===== src/rtl/steering_ramp_controller.sv =====
// Slew-limited duty/direction sequencer for the H-bridge steering driver.
// Reversals brake to zero and hold there for a dead time before the direction flips.
module steering_ramp_controller #(
  parameter int COUNT_SIZE  = 4,
  parameter int STEP        = 1,
  parameter int TICK_DIV    = 1024,
  parameter int DEAD_CYCLES = 64
) (
  input  logic        clk,
  input  logic        reset,
  input  logic [31:0] cmd_in,
  input  logic        cmd_valid,
  output logic [31:0] steer_word,
  output logic        busy,
  output logic        at_target
);
  localparam int PW = (TICK_DIV > 1) ? $clog2(TICK_DIV) : 1;
  localparam int DW = $clog2(DEAD_CYCLES + 1);
  localparam logic [COUNT_SIZE:0] STEP_W = (COUNT_SIZE+1)'(STEP);

  typedef enum logic [1:0] {HOLD, RAMP, BRAKE, DEAD} state_t;

  state_t                state, state_nxt;
  logic [COUNT_SIZE-1:0] duty, duty_nxt, tgt_duty;
  logic                  dir, dir_nxt, tgt_dir, clr;
  logic [PW-1:0]         presc;
  logic [DW-1:0]         dead_cnt, dead_nxt;
  logic                  tick, soft_clr;
  logic [COUNT_SIZE:0]   up_gap, dn_gap;
  logic                  unused_cmd;

  assign unused_cmd = ^cmd_in[29:COUNT_SIZE];
  assign tick       = (presc == PW'(TICK_DIV - 1));
  assign soft_clr   = cmd_valid & cmd_in[31];
  assign up_gap     = {1'b0, tgt_duty} - {1'b0, duty};
  assign dn_gap     = {1'b0, duty} - {1'b0, tgt_duty};

  // The state is re-derived every clock from the registered targets, so a
  // new target or a tick landing on a state entry is handled by the new state.
  always_comb begin
    state_nxt = HOLD;
    duty_nxt  = duty;
    dir_nxt   = dir;
    dead_nxt  = '0;
    if (dir != tgt_dir)       state_nxt = (duty != '0) ? BRAKE : DEAD;
    else if (duty != tgt_duty) state_nxt = RAMP;
    unique case (state_nxt)
      RAMP: begin
        if (tick && (duty < tgt_duty))
          duty_nxt = (up_gap <= STEP_W) ? tgt_duty : duty + STEP_W[COUNT_SIZE-1:0];
        else if (tick)
          duty_nxt = (dn_gap <= STEP_W) ? tgt_duty : duty - STEP_W[COUNT_SIZE-1:0];
      end
      BRAKE: begin
        if (tick)
          duty_nxt = ({1'b0, duty} <= STEP_W) ? '0 : duty - STEP_W[COUNT_SIZE-1:0];
      end
      DEAD: begin
        // Direction may only flip after duty has sat at zero for the full count.
        if (dead_cnt == DW'(DEAD_CYCLES - 1)) dir_nxt  = tgt_dir;
        else                                  dead_nxt = dead_cnt + 1'b1;
      end
      default: ;
    endcase
  end

  always_ff @(posedge clk or posedge reset) begin
    if (reset) begin
      state    <= HOLD;
      duty     <= '0;
      dir      <= 1'b0;
      tgt_duty <= '0;
      tgt_dir  <= 1'b0;
      presc    <= '0;
      dead_cnt <= '0;
      clr      <= 1'b0;
    end else begin
      presc <= tick ? '0 : presc + 1'b1;
      if (soft_clr) begin
        state    <= HOLD;
        duty     <= '0;
        tgt_duty <= '0;
        dead_cnt <= '0;
        clr      <= 1'b1;
      end else begin
        state    <= state_nxt;
        duty     <= duty_nxt;
        dir      <= dir_nxt;
        dead_cnt <= dead_nxt;
        clr      <= 1'b0;
        if (cmd_valid) begin
          tgt_duty <= cmd_in[COUNT_SIZE-1:0];
          tgt_dir  <= cmd_in[30];
        end
      end
    end
  end

  always_comb begin
    steer_word                   = '0;
    steer_word[31]               = clr;
    steer_word[30]               = dir;
    steer_word[COUNT_SIZE-1:0]   = duty;
    busy                         = (state != HOLD);
    at_target                    = (state == HOLD) && (duty == tgt_duty) && (dir == tgt_dir);
  end
endmodule


===== config.mk =====
export PLATFORM = ihp-sg13g2
export DESIGN_NAME = steering_ramp_controller
export DESIGN_NICKNAME = d
export VERILOG_FILES = /design/src/rtl/steering_ramp_controller.sv
export SDC_FILE = /design/constraint.sdc
export NUM_CORES = 1
export LEC_CHECK = 0
export BUFFER_PORTS_ARGS = -buffer_cell sg13g2_buf_2
export CAP_MARGIN = 5
export CORE_ASPECT_RATIO = 0.75
export CORE_MARGIN = 24
export CORE_UTILIZATION = 54
export CTS_BUF_LIST = sg13g2_buf_2
export DETAILED_ROUTE_END_ITERATION = 8
export PLACE_DENSITY = 0.91
export SLEW_MARGIN = 20
export SYNTH_ARGS = -nofsm -noshare
export SYNTH_HDL_FRONTEND = slang
export SYNTH_SLANG_ARGS = --single-unit

===== constraint.sdc =====
create_clock -name clk -period 1.54 [get_ports clk]
set_clock_uncertainty 0.05 [all_clocks]
set_input_delay 0.308 -clock clk [delete_from_list [all_inputs] [get_ports clk]]
set_output_delay 0.308 -clock clk [all_outputs]
set_load 0.02 [all_outputs]

# ---- Word level (Yosys, flattened, before mapping)
# Index checks and enable logic that the tools add are counted.
dict set report word_totals {
  register_bits 30
  inputBits 35
  out_inout_bits 34
  elab_cells 61
}
dict set report classes {
  add_sub_neg 6
  n_lt_le_gt_ge 4
  eq_ne 11
  mux 19
  n_bitwise 2
  reduce_logical 11
}
# cell n
set op_table {}
lappend op_table {{$mux W4} 9}
lappend op_table {{$mux W7} 3}
lappend op_table {{$add A10 B1 Y10 const B} 1}
lappend op_table {{$eq A10 B10 Y1 const B} 1}
lappend op_table {{$le A5 B1 Y1 const B} 2}
lappend op_table {{$mux W10} 1}
lappend op_table {{$sub A4 B4 Y5} 2}
lappend op_table {{$pmux W4 S2} 1}
lappend op_table {{$add A7 B1 Y7 const B} 1}
lappend op_table {{$eq A7 B6 Y1 const B} 1}
lappend op_table {{$reduce_and A3 Y1} 2}
lappend op_table {{$add A4 B1 Y4 const B} 1}
lappend op_table {{$eq A2 B2 Y1 const B} 2}
lappend op_table {{$eq A4 B4 Y1} 1}
lappend op_table {{$le A4 B1 Y1 const B} 1}
lappend op_table {{$lt A4 B4 Y1} 1}
lappend op_table {{$mux W2} 2}
lappend op_table {{$ne A4 B4 Y1} 1}
lappend op_table {{$ne A4 B4 Y1 const B} 1}
lappend op_table {{$reduce_bool A2 Y1} 2}
lappend op_table {{$reduce_bool A4 Y1} 1}
lappend op_table {{$sub A4 B1 Y4 const B} 1}
lappend op_table {{$logic_and A1 B1 Y1} 3}
lappend op_table {{$mux W1} 3}
lappend op_table {{other kinds (9)} 9}

# ---- Logic depth before layout (Yosys ltp)
# Gate-level depths: netlist of the first run.
dict set report depth {
  ltp_word 7
  ltp_mapped 8
  depth_no_buf 7
}

# ---- Worst setup path before layout of the first run
# Ideal clock, no wire load.
dict set report synth_timing {
  path_type {register to register}
  from {register duty[0]}
  to {register duty[2]}
  setup_ns 0.127
  t_arrival_ns 1.256
  required_time_ns 1.363
  setup_slack_ns 0.107
  path_stages_with_launch 8
  n_path_buf 1
  synth_period_minus_slack_ns 1.433
  path_cell_list {dfrbpq_1 buf_16 nand2b_2 o21ai_1 a221oi_1 nor3_1 mux2_1 o21ai_1}
}
dict set report synth_between {
  elab_chain_len 7
  elab_cells_between_ends 28
  classes_between {4 x add/sub; 4 x order compare; 5 x eq/ne; 11 x mux; 4 x reduce/logical}
}
# item line
set synth_rtl {}
lappend synth_rtl {{start, declared} 24} ;# logic [COUNT_SIZE-1:0] duty, duty_nxt, tgt_duty;
lappend synth_rtl {{start signal, assigned} 87} ;# duty <= duty_nxt;
lappend synth_rtl {{$sub A4 B4 Y5} 36} ;# assign dn_gap = {1'b0, duty} - {1'b0, tgt_duty};
lappend synth_rtl {{$le A5 B1 Y1} 52} ;# duty_nxt = (dn_gap <= STEP_W) ? tgt_duty : duty - STEP_W[COUNT_SIZE-1:0];
lappend synth_rtl {{$mux W4} 52}
lappend synth_rtl {{$mux W4} 51} ;# else if (tick)
lappend synth_rtl {{$mux W4} 49} ;# if (tick && (duty < tgt_duty))
lappend synth_rtl {{$pmux W4 S2} 47} ;# unique case (state_nxt)
lappend synth_rtl {{$mux W4} 79} ;# if (soft_clr) begin
# Parallel ways exist; a longest one is shown, timed or not. The select of a mux whose other input is x is not followed.
# A chain may end at the register's enable or synchronous reset.

# ---- Worst setup path in the final report of the first run
dict set report layout_timing {
  from {register duty[2]}
  to {output at_target}
}
dict set report layout_between {
  elab_chain_len 3
}
# item line
set layout_rtl {}
lappend layout_rtl {{$eq A4 B4 Y1} 105} ;# at_target = (state == HOLD) && (duty == tgt_duty) && (dir == tgt_dir);
lappend layout_rtl {{$logic_and A1 B1 Y1 (2 in a row)} 105}
lappend layout_rtl {{end, declared} 15} ;# output logic at_target
# Every way passes these cells.

==> run_results.csv, run 1 <==
group,metric,value,unit
worst_setup_path,worst_path_max_delay_cell,"dfrbpq_2",
sta,slew_violations,0,
floorplan,nWellTaps,0,
sta,fin_crit_sh,0.974,
flow_run,cap_violations,0,
worst_setup_path,crit_chain,"xnor2_1 -> nor2b_2 -> nand4_1 -> buf_2 -> nor2_2 -> buf_8",
clock_tree,ctsHoldBuffers,0,
place,gp_congestion,0.518,
clock_tree,cts.sinks,30,
global_routing,grt_pass1_wl,10.9,mm
power_and_ir_drop,power,2430,uW
floorplan,fp.coreArea,0.00601,sq mm
power_and_ir_drop,leakage,0.143,uW
clock_tree,cts_tree,"built",
worst_setup_path,worstSetupEndpointType,"output port",
synthesis,ys_seq_area_frac,0.411,
synthesis,synth_flop_cell,"dfrbpq_1",
drt,drt_pre_antenna_iters,4,
finish,antennaDiodeCount,0,
sta,finalHoldViolations,0,
sta,max_freq,0.667,GHz
synthesis,synth.distinct_cells,36,
synthesis,ys_warn_count,1,
place,post-place-cells,266,
finish,final_util,0.674,
sta,tightest_slew,0.249,ns
finish,nNetsFinal,329,
place,preCtsSetupSlack,0.0364,ns
global_routing,grtUsageTotal,0.0590,
clock_tree,h-tree-depth,3,
power_and_ir_drop,vdd.ir_drop.worst,0.00548,V
synthesis,ys_top_cells_by_area,"dfrbpq_1 (41%), xnor2_1 (6.5%), buf_1 (5.9%), o21ai_1 (4.3%), xor2_1 (3.7%)",
drt,drtIter0Drc,152,
finish,drive_gt1_frac,0.187,
sta,finalSetupViolCount,0,
clock_tree,cts-root-buf,"buf_2",
worst_setup_path,critPathKind,"reg -> out",
synthesis,avgSynthCellArea,15.2,sq um
worst_setup_path,worst-path-max-fanout,2,
global_routing,grt_remaining_overflow,0,
place,dp_hpwl,5.46,mm
floorplan,rows,17,
sta,fin_ws,0.0401,ns
hold_path,min_path_type,"in -> reg",
synthesis,synth_largest_area_cell,"dfrbpq_1",
floorplan,die_y,118,microns
place,io_buffers,16,
floorplan,start_util,0.595,
sta,drv_fanout,0,
clock_tree,clk_pin_slew_worst_paths,0.06,ns
finish,stdcell_count,294,
clock_tree,clock_latency,0.25,ns
drt,via_per_inst,5.68,
clock_tree,cts_made_buffers,9,
drt,wirelength,7.19,mm
floorplan,io_pins,69,
synthesis,yosysMostFrequentCell,"dfrbpq_1",
worst_setup_path,worstPathArrival,1.14,ns
sta,slew_headroom,0.901,
sta,rsz0062_at_grt,"yes",
synthesis,synth_top_area_share,0.411,
power_and_ir_drop,power_per_cell_area,599,mW/mm^2
worst_setup_path,cp-start-kind,"flop",
sta,min_period,1.50,ns
synthesis,mappedNetlistArea,0.00358,sq mm
worst_setup_path,critPathBufInv,2,
clock_tree,cts_buffer_depth,2,
outcome,status,"finished clean",
synthesis,synth_seq_cells,30,
synthesis,synth_cells,235,
floorplan,die_w,142,microns
synthesis,yosys-top-cells-count,"dfrbpq_1 (30), buf_1 (29), nand2_1 (17), o21ai_1 (17)",
global_routing,grt_pass1_vias,1649,
global_routing,grt_start_max_net_pins,9,
floorplan,dieArea,0.0168,sq mm
drt,vias,1669,
worst_setup_path,cp_data_required_time,1.18,ns
global_routing,antenna_found_initial,0,
drt,ant_nets,0,
drt,route.detailed.drc,0,
drt,wire_per_inst,24.5,microns
worst_setup_path,critical_path.max_stage_delay,0.20,ns
worst_setup_path,crit_family,"simple AND/OR/NAND/NOR gates",
finish,area_growth,13.3,%
per-layer routing:
layer / wire [microns] / global-route usage / up-vias
Metal1: - / - / 877
Metal2: 3940 / 0.155 / 733
Metal3: 2910 / 0.0879 / 56
Metal4: 312 / 0.000548 / 3
Metal5: 28 / 0 / -
area by class of cell:
type                            instances  area [sq um]
Clock inverter                          2          10.9
Multi-Input combinational cell        160          1740
Inverter                               10          56.2
Fill cell                             301          1960
Timing Repair Buffer                   57           492
Clock buffer                            9          81.6
Tie cell                               26           189
Sequential cell                        30          1480
kinds of logic after synthesis:
logic type	after synthesis	share of synthesized area
multiplexers	7	0.0355
AO/OA/AOI/OAI	32	0.0933
AND/OR/NAND/NOR	96	0.248
buffers and inverters	44	0.109
flip-flops	30	0.411
XOR/XNOR	25	0.101
other	1	0.00203
sequential cells by signal, indices dropped and copies added, names as in the netlist:
signal    count
state         2
duty          4
tgt_dir       1
presc        10
tgt_duty      4
dead_cnt      7
clr           1
dir           1
repair_timing:
item | CTS | global route
setup endpoints to repair | 1 | 6
resized for setup | 3 | 14
endpoints found under the hold margin | 0 | 0
gates cloned | 0 | 0
setup buffers | 4 | 14
pin swaps | 2 | 13
power breakdown:
group	internal, uW	switching, uW
clock network	118	184
logic	438	499
registers	1140	51.2
total	1700	734
worst paths after layout:
check	startpoint	to	slack (ns)	depth (start not counted)
setup / recovery	duty[2]$_DFFE_PP0P_	at_target	0.04	6
hold / removal	cmd_in[1]	tgt_duty[1]$_DFFE_PP0P_	0.18	3
setup reg to reg	tgt_duty[1]$_DFFE_PP0P_	duty[1]$_DFFE_PP0P_	0.07	8
hold reg to reg	presc[1]$_DFF_PP0_	presc[1]$_DFF_PP0_	0.24	1
max in group asynchronous	reset	dead_cnt[0]$_DFF_PP0_	0.76	4
min in group asynchronous	reset	tgt_dir$_DFFE_PP0P_	0.36	2
stage by stage:
stage / hold WS [ns] / setup TNS (ns) / cell area [sq um]
after floorplan: 0.209 / 0 / 3760
after global placement: 0.222 / 0 / 3750
after detailed placement: 0.227 / 0 / 3750
after CTS: 0.170 / 0 / 3870
after global routing: 0.161 / -0.134 / 4050
final: 0.181 / 0 / 4050
layout by cell type, fill, tap and decap left out, drive strengths merged, types with 6 or more instances in the layout:
master	Yosys	layout
buf	34	66
dfrbpq	30	30
inv	10	12
mux2	7	7
nand2	17	17
nand2b	7	7
nand3	10	10
nor2	16	16
nor2b	11	11
nor3	7	7
o21ai	17	17
or2	6	6
tielo	1	26
xnor2	16	16
xor2	9	9
worst min-delay path: cells and delay by family:
| kind | cells | cell delay, ns |
|---|---|---|
| buf+inv | 1 | 0.06 |
| compound gates | 1 | 0.04 |
| simple gates | 1 | 0.04 |
Power figures use the tool's default switching activity.
==> run 2, diff against run 1 <==
--- a/config.mk
+++ b/config.mk
@@ -10,8 +10,9 @@
 export CORE_ASPECT_RATIO = 0.75
 export CORE_MARGIN = 24
 export CORE_UTILIZATION = 54
-export CTS_BUF_LIST = sg13g2_buf_2
+export CTS_BUF_LIST = sg13g2_buf_8
 export DETAILED_ROUTE_END_ITERATION = 8
+export GPL_TIMING_DRIVEN = 0
 export PLACE_DENSITY = 0.91
 export SLEW_MARGIN = 20
 export SYNTH_ARGS = -nofsm -noshare
==> run_results.csv, run 2 (synthesized netlist as in run 1, its figures left out) <==
group,metric,value,unit
power_and_ir_drop,seq_power_share,0.408,
floorplan,rows,17,
clock_tree,ctsHoldBuffers,0,
drt,via_per_inst,5.50,
worst_setup_path,worstSetupEndpointType,"output port",
sta,slew_headroom,0.898,
hold_path,whs_endpoint,"presc[0]$_DFF_PP0_",
drt,vias,1792,
sta,drv_fanout,0,
power_and_ir_drop,power_per_cell_area,645,mW/mm^2
finish,largestRegisters,"presc (10), dead_cnt (7)",
sta,fin_crit_sh,0.999,
global_routing,grt_start_max_net_pins,9,
floorplan,io_pins,69,
sta,fin_ws,0.00207,ns
floorplan,die_w,142,microns
outcome,status,"finished clean",
worst_setup_path,cpMostUsedCell,"nor2_1",
power_and_ir_drop,p_int,2110,uW
sta,whs,0.222,ns
finish,area_growth,26.1,%
drt,wire_per_inst,22.3,microns
floorplan,fp.coreArea,0.00601,sq mm
sta,finalSetupViolCount,0,
worst_setup_path,r2r_slack,0.04,ns
clock_tree,cts_made_buffers,9,
power_and_ir_drop,switchingPower,799,uW
worst_setup_path,worstPathArrival,1.18,ns
worst_setup_path,reg2reg_to,"duty[3]$_DFFE_PP0P_",
sta,finalHoldViolations,0,
hold_path,min_path_cells,1,
place,io_buffers,16,
clock_tree,cts-root-buf,"buf_8",
worst_setup_path,crit_chain,"buf_8 -> buf_16 -> xor2_1 -> nor2_1 -> nand4_1 -> nor2_1 -> buf_2",
power_and_ir_drop,swShare,0.274,
worst_setup_path,critical_path.max_stage_delay,0.23,ns
sta,max_freq,0.650,GHz
worst_setup_path,reg2reg_from,"duty[1]$_DFFE_PP0P_",
global_routing,grtUsageTotal,0.0575,
global_routing,grt_pass1_wl,10.7,mm
finish,layout_common_cells,"buf_1 (60), tielo (26), dfrbpq_1 (26), buf_2 (22), o21ai_1 (17)",
power_and_ir_drop,clockPowerShare,0.226,
power_and_ir_drop,power_frac_comb,0.366,
finish,largest-register,"presc",
drt,drt_pre_antenna_iters,4,
finish,largest_reg_flops,10,
clock_tree,h-tree-depth,3,
hold_path,min_path_type,"reg -> reg",
drt,drtIter0Drc,173,
global_routing,grt_remaining_overflow,0,
drt,route.detailed.drc,0,
clock_tree,cts.sinks,30,
sta,tightest_slew,0.255,ns
clock_tree,clock_latency,0.17,ns
worst_setup_path,cp_data_required_time,1.18,ns
finish,nFillCells,266,
worst_setup_path,worst-path-max-fanout,6,
global_routing,grt_pass1_vias,1669,
worst_setup_path,ff2ff_path_depth,10,
drt,ant_nets,0,
finish,layout_commonest_cell,"buf_1",
global_routing,antenna_found_initial,0,
finish,nNetsFinal,361,
finish,stdcell_area,0.00451,sq mm
place,gp_congestion,0.514,
floorplan,die_y,118,microns
clock_tree,cts_tree,"built",
place,preCtsSetupSlack,-0.239,ns
sta,slew_violations,0,
finish,antennaDiodeCount,0,
floorplan,start_util,0.595,
floorplan,dieArea,0.0168,sq mm
sta,min_period,1.54,ns
clock_tree,clk_pin_slew_worst_paths,0.02,ns
worst_setup_path,worst_path_max_delay_cell,"nand4_1",
worst_setup_path,critPathKind,"reg -> out",
place,placed_area,0.00398,sq mm
place,dp_hpwl,5.24,mm
finish,drive_gt1_frac,0.190,
flow_run,cap_violations,0,
worst_setup_path,cp-start-kind,"flop",
power_and_ir_drop,vdd.ir_drop.worst,0.00443,V
floorplan,nWellTaps,0,
hold_path,hold_start,"presc[0]$_DFF_PP0_",
sta,setup_tns,0,ns
drt,wirelength,7.29,mm
clock_tree,cts_buffer_depth,2,
power_and_ir_drop,leakage,0.125,uW
-- run 2: cell count changes in the layout (fill, tap and decap cells not counted), sizes merged --
| cell | change |
|---|---|
| buf | +32 |
-- run 2: layout make-up --
type	instances	area, sq um	area share
multi-input cells	160	1750	0.388
flip-flops and latches	30	1480	0.327
repair buffers	57	532	0.118
plain buffers	32	281	0.0623
clock buffers	9	212	0.0470
tie cells	26	189	0.0418
inverters	10	59.9	0.0133
clock inverters	2	10.9	0.00241
-- run 2: worst max-delay path by stage --
stage / startpoint / slack, ns / cells past startpoint / to
detailed placement: duty[0]$_DFFE_PP0P_ / -0.24 / 8 / duty[1]$_DFFE_PP0P_
floorplan: duty[0]$_DFFE_PP0P_ / 0.11 / 7 / duty[2]$_DFFE_PP0P_
global placement: duty[0]$_DFFE_PP0P_ / -0.02 / 7 / duty[2]$_DFFE_PP0P_
global route: duty[1]$_DFFE_PP0P_ / -0.08 / 7 / at_target
finish: duty[1]$_DFFE_PP0P_ / 0.002 / 7 / at_target
CTS: duty[2]$_DFFE_PP0P_ / 0.008 / 5 / at_target
-- run 2: power groups by stage --
stage               Combinational [uW]  Clock [uW]  Sequential [uW]
floorplan                          656           0             1200
global placement                   823           0             1190
detailed placement                 852           0             1190
CTS                                922         664             1190
global route                      1160         699             1190
finish                            1070         657             1190
-- run 2: worst max-delay path, delay by kind of cell, from the launching register on --
family                 cells  cell delay, ns
AND/OR/NAND/NOR            3            0.43
buffers and inverters      3            0.27
flip-flops                 1            0.19
XOR/XNOR                   1            0.12
-- run 2: layer usage --
layer | global-route usage | wire length [microns]
Metal3 | 0.0868 | 2860
Metal4 | 0 | 476
Metal5 | 0 | 11
Metal2 | 0.150 | 3930
-- run 2: stage by stage --
stage / power (uW) / util / cells
floorplan: 1860 / - / 260
global placement: 2010 / 0.649 / 276
detailed placement: 2040 / 0.662 / 287
CTS: 2770 / 0.719 / 310
global route: 3050 / 0.750 / 326
finish: 2910 / 0.750 / 326
-- run 2: repair_timing --
action                     in CTS  in global routing
cloned                          0                  0
setup endpoints to repair       6                  6
setup buffers                  12                 18
gates resized for setup         8                 24
pin swaps                       6                 20
